File: src/rtl/serial_eq_checker_amisha_if.sv
// rtl/serial_eq_checker_amisha_if.sv - bit-pair stream and frame result bundle for the serial equality checker
interface serial_eq_checker_amisha_if #(
  parameter int IDX_W = 3
);
  logic             start_amisha;
  logic             abort_amisha;
  logic             bit_valid_amisha;
  logic             i0_amisha;
  logic             i1_amisha;
  logic             busy_amisha;
  logic             done_amisha;
  logic             eq_word_amisha;
  logic [IDX_W:0]   mism_cnt_amisha;
  logic [IDX_W-1:0] first_mism_idx_amisha;

  modport master (
    output start_amisha, abort_amisha, bit_valid_amisha, i0_amisha, i1_amisha,
    input  busy_amisha, done_amisha, eq_word_amisha, mism_cnt_amisha, first_mism_idx_amisha
  );

  modport slave (
    input  start_amisha, abort_amisha, bit_valid_amisha, i0_amisha, i1_amisha,
    output busy_amisha, done_amisha, eq_word_amisha, mism_cnt_amisha, first_mism_idx_amisha
  );
endinterface

File: src/rtl/serial_eq_checker_amisha.sv
// rtl/serial_eq_checker_amisha.sv - frame-level equality checker over a serial stream of bit pairs
module serial_eq_checker_amisha #(
  parameter int N_BITS = 8,
  parameter int IDX_W  = 3
) (
  input  logic                       clk_amisha,
  input  logic                       rst_n_amisha,
  serial_eq_checker_amisha_if.slave  bus
);
  localparam logic [1:0]       ST_IDLE  = 2'd0;
  localparam logic [1:0]       ST_CMP   = 2'd1;
  localparam logic [1:0]       ST_DONE  = 2'd2;
  localparam logic [IDX_W-1:0] LAST_IDX = IDX_W'(N_BITS - 1);
  localparam logic [IDX_W-1:0] IDX_ONE  = {{(IDX_W-1){1'b0}}, 1'b1};

  logic [1:0]       state;
  logic [IDX_W-1:0] bit_idx;
  logic [IDX_W:0]   run_cnt;
  logic             first_seen;
  logic [IDX_W-1:0] run_first_idx;

  logic             busy_q;
  logic             done_q;
  logic             eq_q;
  logic [IDX_W:0]   cnt_q;
  logic [IDX_W-1:0] idx_q;

  logic             mism;
  logic [IDX_W:0]   cnt_next;
  logic [IDX_W-1:0] first_next;

  // Running totals including the pair presented this cycle, so the last
  // pair can be folded into the result on the same edge.
  always_comb begin
    mism       = bus.i0_amisha ^ bus.i1_amisha;
    cnt_next   = run_cnt + {{IDX_W{1'b0}}, mism};
    first_next = (mism && !first_seen) ? bit_idx : run_first_idx;
  end

  always_ff @(posedge clk_amisha or negedge rst_n_amisha) begin
    if (!rst_n_amisha) begin
      state         <= ST_IDLE;
      bit_idx       <= '0;
      run_cnt       <= '0;
      first_seen    <= 1'b0;
      run_first_idx <= '0;
      busy_q        <= 1'b0;
      done_q        <= 1'b0;
      eq_q          <= 1'b0;
      cnt_q         <= '0;
      idx_q         <= '0;
    end else begin
      done_q <= 1'b0;
      case (state)
        ST_IDLE: begin
          if (bus.start_amisha) begin
            state         <= ST_CMP;
            busy_q        <= 1'b1;
            bit_idx       <= '0;
            run_cnt       <= '0;
            first_seen    <= 1'b0;
            run_first_idx <= '0;
          end
        end
        ST_CMP: begin
          // Abort wins even over a simultaneous last pair.
          if (bus.abort_amisha) begin
            state  <= ST_IDLE;
            busy_q <= 1'b0;
          end else if (bus.bit_valid_amisha) begin
            run_cnt       <= cnt_next;
            run_first_idx <= first_next;
            first_seen    <= first_seen | mism;
            if (bit_idx == LAST_IDX) begin
              state  <= ST_DONE;
              busy_q <= 1'b0;
              done_q <= 1'b1;
              eq_q   <= (cnt_next == '0);
              cnt_q  <= cnt_next;
              idx_q  <= first_next;
            end else begin
              bit_idx <= bit_idx + IDX_ONE;
            end
          end
        end
        ST_DONE: begin
          if (bus.start_amisha) begin
            state         <= ST_CMP;
            busy_q        <= 1'b1;
            bit_idx       <= '0;
            run_cnt       <= '0;
            first_seen    <= 1'b0;
            run_first_idx <= '0;
          end else begin
            state <= ST_IDLE;
          end
        end
        default: begin
          state  <= ST_IDLE;
          busy_q <= 1'b0;
        end
      endcase
    end
  end

  assign bus.busy_amisha           = busy_q;
  assign bus.done_amisha           = done_q;
  assign bus.eq_word_amisha        = eq_q;
  assign bus.mism_cnt_amisha       = cnt_q;
  assign bus.first_mism_idx_amisha = idx_q;
endmodule
File: src/flat_wrapper.sv
// flat-port wrapper written by rule: the top's interface ports become plain ports
module serial_eq_checker_amisha_flat 
#(
  parameter int N_BITS = 8,
  parameter int IDX_W  = 3
)
  (clk_amisha, rst_n_amisha, bus_start_amisha, bus_abort_amisha, bus_bit_valid_amisha, bus_i0_amisha, bus_i1_amisha, bus_busy_amisha, bus_done_amisha, bus_eq_word_amisha, bus_mism_cnt_amisha, bus_first_mism_idx_amisha);
  serial_eq_checker_amisha_if #(.IDX_W(IDX_W)) bus_i ();
  input  logic clk_amisha;
  input  logic rst_n_amisha;
  input wire logic [$bits(bus_i.start_amisha)-1:0] bus_start_amisha;
  input wire logic [$bits(bus_i.abort_amisha)-1:0] bus_abort_amisha;
  input wire logic [$bits(bus_i.bit_valid_amisha)-1:0] bus_bit_valid_amisha;
  input wire logic [$bits(bus_i.i0_amisha)-1:0] bus_i0_amisha;
  input wire logic [$bits(bus_i.i1_amisha)-1:0] bus_i1_amisha;
  output wire logic [$bits(bus_i.busy_amisha)-1:0] bus_busy_amisha;
  output wire logic [$bits(bus_i.done_amisha)-1:0] bus_done_amisha;
  output wire logic [$bits(bus_i.eq_word_amisha)-1:0] bus_eq_word_amisha;
  output wire logic [$bits(bus_i.mism_cnt_amisha)-1:0] bus_mism_cnt_amisha;
  output wire logic [$bits(bus_i.first_mism_idx_amisha)-1:0] bus_first_mism_idx_amisha;
  assign bus_i.start_amisha = bus_start_amisha;
  assign bus_i.abort_amisha = bus_abort_amisha;
  assign bus_i.bit_valid_amisha = bus_bit_valid_amisha;
  assign bus_i.i0_amisha = bus_i0_amisha;
  assign bus_i.i1_amisha = bus_i1_amisha;
  assign bus_busy_amisha = bus_i.busy_amisha;
  assign bus_done_amisha = bus_i.done_amisha;
  assign bus_eq_word_amisha = bus_i.eq_word_amisha;
  assign bus_mism_cnt_amisha = bus_i.mism_cnt_amisha;
  assign bus_first_mism_idx_amisha = bus_i.first_mism_idx_amisha;
  serial_eq_checker_amisha #(.N_BITS(N_BITS), .IDX_W(IDX_W)) u_core (.clk_amisha(clk_amisha), .rst_n_amisha(rst_n_amisha), .bus(bus_i));
endmodule
File: config.mk
export PLATFORM = asap7
export DESIGN_NAME = serial_eq_checker_amisha_flat
export DESIGN_NICKNAME = d
export VERILOG_FILES = /design/src/rtl/serial_eq_checker_amisha_if.sv /design/src/rtl/serial_eq_checker_amisha.sv /design/src/flat_wrapper.sv
export SDC_FILE = /design/constraint.sdc
export NUM_CORES = 1
export LEC_CHECK = 0
export BUFFER_PORTS_ARGS = -buffer_cell BUFx2_ASAP7_75t_R
export CAP_MARGIN = 20
export CORE_MARGIN = 0.75
export CORE_UTILIZATION = 43
export CORNER = BC
export CTS_BUF_LIST = BUFx8_ASAP7_75t_R
export DETAILED_ROUTE_END_ITERATION = 16
export PLACE_DENSITY = 0.68
export SETUP_SLACK_MARGIN = 50.0
export SYNTH_ARGS = -nofsm -noshare
export SYNTH_HDL_FRONTEND = slang
export SYNTH_SLANG_ARGS = --single-unit
File: constraint.sdc
# times in ps, capacitances in fF
create_clock -name clk_amisha -period 200 [get_ports clk_amisha]
set_clock_uncertainty 5 [all_clocks]
set_input_delay 20 -clock clk_amisha [delete_from_list [all_inputs] [get_ports clk_amisha]]
set_output_delay 20 -clock clk_amisha [all_outputs]
set_load 5 [all_outputs]
==> summary.md, run 1 <==
| Metric | Value |
|---|---|
| Crit Reg-Reg Startpoint | u_core.state[0] |
| Clk Latency, worst-skew pair | 35 ps |
| Synth top area cells | DFFASRHQNx1 (48%), OA21x2 (5.6%), INVx1 (5.3%), AND3x1 (3.8%), NOR2x1 (3.8%) |
| Most common cell in the synthesized netlist | DFFASRHQNx1 |
| Setup TNS | 0 ps |
| Final setup vio count | 0 |
| Die Wd | 8.012 um |
| Die height | between 8 and 9 um |
| Total Routed Length | about 360 um |
| Ys async rst share | 100.0% |
| Fin crit period | ~160 ps |
| Post-Syn Instances | ~130 |
| Ports | 17 |
| Antenna cell count | 0 |
| Wire per inst | ~1.6 um |
| Startpoint types | register |
| Final hold slack | -1.048 ps |
| Hold Path Class | in2async |
| First-pass GRT wire length | 619 um |
| Post-route ant nets | 0 |
| Pin count of the biggest net entering global routing | 24 |
| H-tree levels | 1 |
| Drt pass-1 iters | 2 |
| All-layer global routing usage | 7.456% |
| DR iter-0 viols | 3 |
| FILL cells | just under 200 |
| Highest clock rate | between 6 and 7 GHz |
| Synthesis-to-finish area growth | 30.13% |
| Worst path required time | between 200 and 250 ps |
| Distinct cell type count of the synthesized netlist | 29 |
| Starting Density | 45.33% |
| Worst setup EP type | register |
| Routing usage on M4 | 1.952% |
| Register area share after synthesis | 47.80% |
| Max IR drop VDD | 0.005297 V |
| Placed instance area | around 21 sq um |
| Final Hold Viols | 4 |
| Final net count | 189 |
| Worst R2R Path Depth | 4 |
| Vias after detailed routing | roughly 1400 |
| Proportion of layout cells with a drive suffix above 1 | 38.12% |
| DRC violations left | 0 |
| Post-synth top area cell | DFFASRHQNx1 |
| Rows | 23 |
| R2R Setup Slk | 41 ps |
| Clock buffer count from CTS | 3 |
| M3 Use GR | 16.45% |
| GR Util M2 | 16.00% |
| Max cap viols | 0 |
| Die area | 64.19 sq um |
| Actual slew at the worst max-slew pin | 78.84 ps |
| Failing checks | hold timing |
| Slew HR | 75.36% |
| Pleak | 12.54 nW |
| CTS tree | built |
| GRT busiest layer | M3 |
| Most frequent cells after synthesis | DFFASRHQNx1 (23), INVx1 (22), OA21x2 (10) |
| Clock transition at the registers of the reported paths | 13 ps |
| Yosys reg bits | 23 |
| Status | finished with violations |
| # port buffers | 16 |
| Critical-path maximum fanout | 7 |
| Top cell type's share of synthesized area | a little under half |
| Vias in the first global route | 1334 |
| DR WL M4 | 29 um |
| Avg Inst Size Synth | 0.1414 sq um |
| DP Wirelength | 245.3 um |
| Routability-driven placement congestion ratio | 0.4851 |
| Reg-to-reg endpoint | u_core.run_first_idx[0] |
| Critical path arrival | 175 ps |
| Synth Cell Area | 18.24 sq um |
| Core area | 40.24 sq um |
| Main flop type after synthesis | DFFASRHQNx1 |
| RSZ-0062 raised after global routing | true |
| CTS max path bufs | 2 |
| M3 WL post-DR | 196 um |
| Synth warn | 1 |
| Finished layout cell area | 23.74 sq um |
| Core Util, Final | 58.99% |
| Clk root buf | BUFx8 |
| Routed length on M2 | 131 um |
| Gr ovfl total | 0 |
| PD cells | 16230 mW/mm^2 |
| CTS sink cnt | 23 |
| Post-DR vias/cell | 5.952 |
| Max Slew Vio Count | 0 |
| Period utilisation layout | 79.26% |
| Critical path type | reg2reg |
-- through the flow --
stage	worst slack [ps]	hold slack (ps)	power (mW)	cells
2_1_floorplan	39.89	-1.904	0.2284	151
3_3_place_gp	28.52	27.65	0.2428	208
3_5_place_dp	25.23	27.89	0.2449	208
4_1_cts	43.28	2.639	0.3843	225
5_1_grt	38.43	2.509	0.3970	227
6_report	41.48	-1.048	0.3853	227
-- sequential cells by signal (all words and copies together), names as in the netlist --
name,count
u_core.bus.mism_cnt_amisha,4
u_core.run_cnt,4
u_core.bit_idx,3
u_core.bus.first_mism_idx_amisha,3
u_core.run_first_idx,3
u_core.state,2
u_core.bus.busy_amisha,1
u_core.bus.done_amisha,1
u_core.bus.eq_word_amisha,1
u_core.first_seen,1
-- final cells by class --
type | instances | area (sq um) | area share (%)
tie | 23 | 1.006 | 4.238
timing repair buffer | 31 | 2.697 | 11.36
inverter | 22 | 0.9623 | 4.054
sequential | 23 | 8.719 | 36.73
multi-input combinational | 78 | 8.442 | 35.57
clock buffer | 3 | 0.5249 | 2.211
clock inverter | 1 | 0.04374 | 0.1843
tap | 46 | 1.341 | 5.651
-- layer usage --
| layer | vias to the layer above | share of wire [%] |
|---|---|---|
| M7 | - | 0 |
| M6 | 0 | 0 |
| M5 | 0 | 1.4 |
| M4 | 9 | 8.0 |
| M3 | 75 | 54 |
| M2 | 755 | 36 |
| M1 | 512 | - |
-- cells in the final DEF (no fill, tap or decap) --
cell and n:
INVx1 23, DFFASRHQNx1 23, TIEHIx1 23, BUFx2 17
OA21x2 10, BUFx3 10, AND3x1 7, NOR2x1 6
OR3x1 6, NAND2x1 5, AO21x1 5, OR4x2 4
AND2x2 4, BUFx6f 4, NOR2x2 3, OAI21x1 3
AO32x1 3, OR4x1 3, BUFx8 3, XNOR2x2 2
AND4x2 2, OR2x2 2, AOI21x1 2, OR3x2 1
AND3x2 1, OA22x2 1, XNOR2x1 1, NAND2x2 1
OR3x4 1, AO31x2 1, AND5x1 1, AO211x2 1
NAND3x1 1, OA211x2 1
-- power by group --
| part | total [mW] | leakage [nW] | internal, mW | switching (mW) |
|---|---|---|---|---|
| sequential | 0.144 | 2.46 | 0.133 | 0.0109 |
| combinational | 0.117 | 9.60 | 0.0520 | 0.0652 |
| clock | 0.124 | 0.473 | 0.0694 | 0.0547 |
| total | 0.385 | 12.5 | 0.254 | 0.131 |
-- critical path: stages (launching register included) --
cell and delay [ps]:
DFFASRHQNx1 57, INVx1 17, AND4x2 34, AND3x1 20
OR3x1 11
-- logic make-up (layout without fill, tap and decap cells) --
logic type / after synthesis / in the layout / synth area share [%]
other: 1 / 23 / 0.2398
xor gates and xnor gates: 3 / 3 / 2.718
DFF: 23 / 23 / 47.80
and+or+nand+nor: 46 / 48 / 23.82
buffers and inverters: 29 / 57 / 8.313
AOI/OAI and AO/OA: 27 / 27 / 17.11
-- worst max-delay path by stage --
stage,start,depth (start not counted),endpoint
3_5_place_dp,u_core.state[0],3,u_core.run_first_idx[1]
6_report,u_core.state[0],4,u_core.run_first_idx[0]
5_1_grt,u_core.state[0],4,u_core.run_first_idx[2]
3_3_place_gp,u_core.state[0],3,u_core.run_first_idx[1]
4_1_cts,u_core.state[0],4,u_core.run_cnt[2]
2_1_floorplan,u_core.state[0],4,u_core.run_first_idx[1]
-- what timing repair did --
item	4_1_cts	5_1_grt
gates cloned	2	0
hold buffers	1	0
pin swaps	12	7
resized for setup	6	4
hold endpoints to repair	23	0
endpoints found under the setup margin	22	21
setup buffers	10	2
Note: power is estimated with default switching activity, not from simulation.
==> run 2: changes to the inputs <==
Clock period 200 ps to 164 ps, I/O delays scaled along.
==> run 2 against run 1 <==
The flow now finishes without violations. Global-route usage is 0.73 points lower. Sequential power is 21% higher. First-iteration DRC count grew to 8.3 times the previous value. Worst hold slack better by 6.0 ps. Sequential share of layout area is 1.5 points lower. Cell count is 5.3% higher. Sequential cell count stayed put. Register-to-register slack worse by 38 ps. Setup slack worse by 38 ps. Critical path depth stayed put. Maximum frequency is 1.2% lower.
==> summary.md, run 2 (synthesis results as in run 1) <==
| Metric | Value |
|---|---|
| Routability-driven placement congestion ratio | 0.4899 (was 0.4851) |
| GRT busiest layer | M3 (unchanged) |
| Die height | 8.012 um (unchanged) |
| Startpoint types | register (unchanged) |
| Fin crit period | 160.4 ps (was 158.5 ps) |
| Final Hold Viols | 0 (was 4) |
| CP bufs+invs | 1 (unchanged) |
| Most frequent cells in the layout | BUFx3 (31), INVx1 (23), DFFASRHQNx1 (23), TIEHIx1 (23), OA21x2 (10) (was INVx1 (23), DFFASRHQNx1 (23), TIEHIx1 (23), BUFx2 (17)) |
| Status | completed (was finished with violations) |
| Slowest cell on crit path | DFFASRHQNx1 (unchanged) |
| Vias in the first global route | 1301 (was 1334) |
| Critical path's largest stage delay | 53 ps (was 57 ps) |
| Final net count | 201 (was 189) |
| GR Util M2 | 14.52% (was 16.00%) |
| Period utilisation layout | 97.81% (was 79.26%) |
| Wire per inst | 1.418 um (was 1.599 um) |
| Critical path arrival | 187 ps (was 175 ps) |
| Family with the most delay on the worst path | flip-flops (was simple AND/OR/NAND/NOR gates) |
| Antenna cell count | 0 (unchanged) |
| Routing usage on M4 | 1.134% (was 1.952%) |
| CTS max path bufs | 2 (unchanged) |
| RSZ-0062 raised after global routing | true (unchanged) |
| CTS tree | built (unchanged) |
| H-tree levels | 1 (unchanged) |
| Max Slew Vio Count | 0 (unchanged) |
| Worst setup EP type | register (unchanged) |
| Starting Density | 45.33% (unchanged) |
| Critical-path maximum fanout | 6 (was 7) |
| Proportion of layout cells with a drive suffix above 1 | 40.93% (was 38.12%) |
| DR iter-0 viols | 25 (was 3) |
| Pre-CTS worst setup slack | -3.150 ps (was 25.23 ps) |
| Vias after detailed routing | 1349 (was 1351) |
| Critical path type | reg2reg (unchanged) |
| First-pass GRT wire length | 560 um (was 619 um) |
| Rows | 23 (unchanged) |
| Hold Path Class | in2reg (was in2async) |
| Post-route ant nets | 0 (unchanged) |
| Slew HR | 80.25% (was 75.36%) |
| Worst R2R Path Depth | 4 (unchanged) |
| Die area | 64.19 sq um (unchanged) |
| WHS Path Cells | 3 |
| Clk root buf | BUFx8 (unchanged) |
| WP depth | 4 (unchanged) |
| DP Wirelength | 231.2 um (was 245.3 um) |
| Synthesis-to-finish area growth | 35.81% (was 30.13%) |
| All-layer global routing usage | 6.726% (was 7.456%) |
| Actual slew at the worst max-slew pin | 63.19 ps (was 78.84 ps) |
| Max cap viols | 0 (unchanged) |
| Worst setup margin | 3.592 ps (was 41.48 ps) |
| PD cells | 19410 mW/mm^2 (was 16230 mW/mm^2) |
| Final setup vio count | 0 (unchanged) |
| Worst path required time | 191 ps (was 216 ps) |
| Crit path cell chain | OR4x2, BUFx3, OA211x2, AO21x1 (was INVx1, AND4x2, AND3x1, OR3x1) |
| M3 Use GR | 14.79% (was 16.45%) |
| Drt pass-1 iters | 2 (unchanged) |
| Core area | 40.24 sq um (unchanged) |
| Clk Latency, worst-skew pair | 35 ps (about the same) |
| Max IR drop VDD | 0.006526 V (was 0.005297 V) |
| Total Routed Length | 339 um (was 363 um) |
| Clock transition at the registers of the reported paths | 13 ps (about the same) |
| Die Wd | 8.012 um (unchanged) |
| Ports | 17 (unchanged) |
| Setup TNS | 0 ps (unchanged) |
| Post-DR vias/cell | 5.644 (was 5.952) |
| Pleak | 13.62 nW (was 12.54 nW) |
| CTS sink cnt | 23 (unchanged) |
| Gr ovfl total | 0 (unchanged) |
| Clock buffer count from CTS | 3 (unchanged) |
| # port buffers | 16 (unchanged) |
| Commonest non-fill, non-tap cell in the layout | BUFx3 |
| Highest clock rate | 6.234 GHz (was 6.308 GHz) |
| Pin count of the biggest net entering global routing | 20 (was 24) |
| DRC violations left | 0 (unchanged) |
## run 2: worst paths after layout
| kind | end | slack, ps | startpoint |
|---|---|---|---|
| setup / recovery | u_core.bit_idx[0] | 4 | u_core.state[0] |
| hold / removal | u_core.first_seen | 5 | bus_start_amisha |
| setup reg to reg | u_core.bit_idx[0] | 4 | u_core.state[0] |
| hold reg to reg | u_core.bus.first_mism_idx_amisha[0] | 44 | u_core.run_first_idx[0] |
| max in group asynchronous | u_core.state[0] | 106 | rst_n_amisha |
| min in group asynchronous | u_core.bus.busy_amisha | 7 | rst_n_amisha |
## run 2: layer usage
| metal | routed length (um) | vias up |
|---|---|---|
| M4 | 14 | 15 |
| M2 | 133 | 750 |
| M5 | 8 | 0 |
| M7 | 0 | - |
| M3 | 182 | 50 |
| M1 | - | 534 |
| M6 | 0 | 0 |
## run 2: timing repair
item	4_1_cts	5_1_grt
endpoints found under the hold margin	23	0
cloned	1	0
hold buffers	3	0
setup buffers	11	5
endpoints found under the setup margin	33	33
pin swaps	4	8
resized for setup	19	1
## run 2: metrics by stage
stage | hold slack [ps] | power [mW] | utilization, % | instance area [sq um] | instances
3_3_place_gp | 23.78 | 0.3025 | 54.71 | 22.02 | 215
3_5_place_dp | 24.26 | 0.3045 | 54.71 | 22.02 | 215
5_1_grt | 5.299 | 0.4963 | 61.56 | 24.77 | 239
4_1_cts | 3.972 | 0.4725 | 60.33 | 24.28 | 234
6_report | 4.917 | 0.4809 | 61.56 | 24.77 | 239
2_1_floorplan | -5.504 | 0.2792 | - | 19.44 | 151
## run 2: power by group
part           switching [mW]  internal, mW  total, mW
Sequential             0.0115         0.162      0.174
Clock                  0.0674        0.0847      0.152
Combinational          0.0809        0.0742      0.155
Total                   0.160         0.321      0.481
## run 2: layout make-up
type	count	area [sq um]
inverter	22	0.9623
clock buffer	3	0.5249
clock inverter	1	0.04374
tie	23	1.006
timing repair buffer	44	3.922
tap	46	1.341
fill	213	15.47
multi-input combinational	77	8.252
sequential	23	8.719
## run 2: worst min-delay path: cells and delay by family
family | cells | cell delay [ps]
buffers and inverters | 1 | 12
AND/OR/NAND/NOR | 2 | 28
==> run 3: changes to the inputs <==
Clock period 164 ps to 188 ps, I/O delays scaled along.
==> run 3 against run 2 <==
The run now ends with hold timing unresolved. Critical path depth stayed put. Total power is 15% lower. Via count down 3.2%. Setup slack better by 27 ps. Wire length is 7.7% lower. Sequential power fell by 13%. Non-clock buffer count fell by 10. Count of clock-buffer cells in the layout stayed put. Clock power fell by 13%. Design area down 3.9%. Register-to-register slack improved by 27 ps. Worst hold slack lost 5.2 ps. Critical endpoint is now u_core.run_cnt[3].
==> summary.md, run 3 (synthesis results as in run 1) <==
| Metric | Value |
|---|---|
| Status | finished with violations (was completed) |
| Failing checks | hold timing |
| Final hold slack | -0.2913 ps (was 4.917 ps) |
| Total Routed Length | 313 um (was 339 um) |
| Final net count | 190 (was 201) |
| Switching Fraction | 33.31% (was 33.22%) |
| H-tree levels | 1 (unchanged) |
| Routed length on M2 | 130 um (was 133 um) |
| CTS max path bufs | 2 (unchanged) |
| Fin crit period | 157.8 ps (was 160.4 ps) |
| Hold Path Class | in2async (was in2reg) |
| Worst setup path start | u_core.state[0] (unchanged) |
| All-layer global routing usage | 6.372% (was 6.726%) |
| # port buffers | 16 (unchanged) |
| Wire per inst | 1.373 um (was 1.418 um) |
| M3 WL post-DR | 158 um (was 182 um) |
| Starting Density | 45.33% (unchanged) |
| Crit Reg-Reg Startpoint | u_core.state[0] (unchanged) |
| Core area | 40.24 sq um (unchanged) |
| Die height | 8.012 um (unchanged) |
| CTS tree | built (unchanged) |
| DR WL M4 | 16 um (was 14 um) |
| Final std cells w/o fill | 228 (was 239) |
| Finished layout cell area | 23.81 sq um (was 24.77 sq um) |
| DR iter-0 viols | 20 (was 25) |
| Int Pwr | 0.2734 mW (was 0.3211 mW) |
| Slew HR | 76.28% (was 80.25%) |
| Final Hold Viols | 3 (was 0) |
| Drt pass-1 iters | 2 (unchanged) |
| Placed instance area | 21.58 sq um (was 22.02 sq um) |
| Proportion of layout cells with a drive suffix above 1 | 37.91% (was 40.93%) |
| Critical path arrival | 174 ps (was 187 ps) |
| Critical path type | reg2reg (unchanged) |
| Most frequent cells in the layout | INVx1 (23), DFFASRHQNx1 (23), TIEHIx1 (23), BUFx2 (17), BUFx3 (13) (was BUFx3 (31), INVx1 (23), DFFASRHQNx1 (23), TIEHIx1 (23), OA21x2 (10)) |
| Sw Pwr | 0.1366 mW (was 0.1597 mW) |
| Clock buffer count from CTS | 3 (unchanged) |
| PD cells | 17220 mW/mm^2 (was 19410 mW/mm^2) |
| First-pass GRT wire length | 539 um (was 560 um) |
| Pin count of the biggest net entering global routing | 24 (was 20) |
| Vias in the first global route | 1249 (was 1301) |
| Core Util, Final | 59.17% (was 61.56%) |
| Combinational group share of total power | 30.9% (was 32.3%) |
| Synthesis-to-finish area growth | 30.53% (was 35.81%) |
| Clock share of power | 32.1% (was 31.6%) |
| Antenna cell count | 0 (unchanged) |
| Pre-CTS worst setup slack | 20.81 ps (was -3.150 ps) |
| Sequential cell fraction of total power | 37.0% (was 36.1%) |
| Highest clock rate | 6.336 GHz (was 6.234 GHz) |
| Ports | 17 (unchanged) |
| Worst path required time | 204 ps (was 191 ps) |
| Total power | 0.4100 mW (was 0.4809 mW) |
| Critical-path maximum fanout | 7 (was 6) |
| Rows | 23 (unchanged) |
| Worst setup EP type | register (unchanged) |
| RSZ-0062 raised after global routing | true (unchanged) |
| Vias after detailed routing | 1306 (was 1349) |
| Max cap viols | 0 (unchanged) |
| Pleak | 12.71 nW (was 13.62 nW) |
| Post-route ant nets | 0 (unchanged) |
| DRC violations left | 0 (unchanged) |
| DP Wirelength | 225.9 um (was 231.2 um) |
| CTS sink cnt | 23 (unchanged) |
| Die Wd | 8.012 um (unchanged) |
| Max Slew Vio Count | 0 (unchanged) |
| Period utilisation layout | 83.96% (was 97.81%) |
| Actual slew at the worst max-slew pin | 75.92 ps (was 63.19 ps) |
| Clock transition at the registers of the reported paths | 13 ps (about the same) |
| Clk Latency, worst-skew pair | 35 ps (about the same) |
| Max IR drop VDD | 0.005409 V (was 0.006526 V) |
| Gr ovfl total | 0 (unchanged) |
| FILL cells | 216 (was 213) |
| Startpoint types | register (unchanged) |
| Routability-driven placement congestion ratio | 0.4896 (was 0.4899) |
| Die area | 64.19 sq um (unchanged) |
| Post-DR vias/cell | 5.728 (was 5.644) |
| Worst setup margin | 30.16 ps (was 3.592 ps) |
| Inst Count DP | 210 (was 215) |
| Final setup vio count | 0 (unchanged) |
| Setup TNS | 0 ps (unchanged) |
| Clk root buf | BUFx8 (unchanged) |
## run 3: worst paths after layout
check,end,slack (ps),cells past startpoint
setup reg to reg,u_core.run_cnt[3],30,4
setup / recovery,u_core.run_cnt[3],30,4
max in group asynchronous,u_core.bus.eq_word_amisha,161,2
min in group clk_amisha,u_core.bit_idx[1],5,3
hold / removal,u_core.bit_idx[1],-0.3,2
hold reg to reg,u_core.bus.mism_cnt_amisha[0],43,2
## run 3: area by class of cell
type / instances / area, sq um / share of cell area (%)
Clock buffer: 3 / 0.5249 / 2.205
Inverter: 22 / 0.9623 / 4.042
Sequential cell: 23 / 8.719 / 36.62
Tap cell: 46 / 1.341 / 5.634
Multi-Input combinational cell: 76 / 8.252 / 34.66
Timing Repair Buffer: 34 / 2.960 / 12.43
Clock inverter: 1 / 0.04374 / 0.1837
Tie cell: 23 / 1.006 / 4.225
## run 3: power by group through the flow
stage | clock network (mW) | registers [mW] | logic, mW
2_1_floorplan | 0 | 0.154 | 0.0891
3_3_place_gp | 0 | 0.156 | 0.103
3_5_place_dp | 0 | 0.156 | 0.104
4_1_cts | 0.134 | 0.152 | 0.124
5_1_grt | 0.140 | 0.153 | 0.132
6_report | 0.132 | 0.152 | 0.127
## run 3: critical path: stages, from the launching register on
cell and delay (ps):
DFFASRHQNx1 52, OR4x2 43, BUFx6f 18, NOR2x1 7, AO32x1 18
## run 3: per-layer routing
metal / up-vias / part of all wire (%) / GRT usage (%)
M4: 11 / 5.1 / 1.511
M1: 510 / - / -
M6: 0 / 0 / 0
M3: 51 / 50 / 12.73
M5: 0 / 2.6 / 2.121
M2: 734 / 42 / 14.66
M7: - / 0 / 0
## run 3: what timing repair did
| action | CTS | global route |
|---|---|---|
| hold buffers | 1 | 0 |
| endpoints found under the hold margin | 23 | 0 |
| endpoints found under the setup margin | 22 | 22 |
| cloned | 1 | 0 |
| resized for setup | 10 | 2 |
| pin swaps | 15 | 6 |
| setup buffers | 9 | 3 |
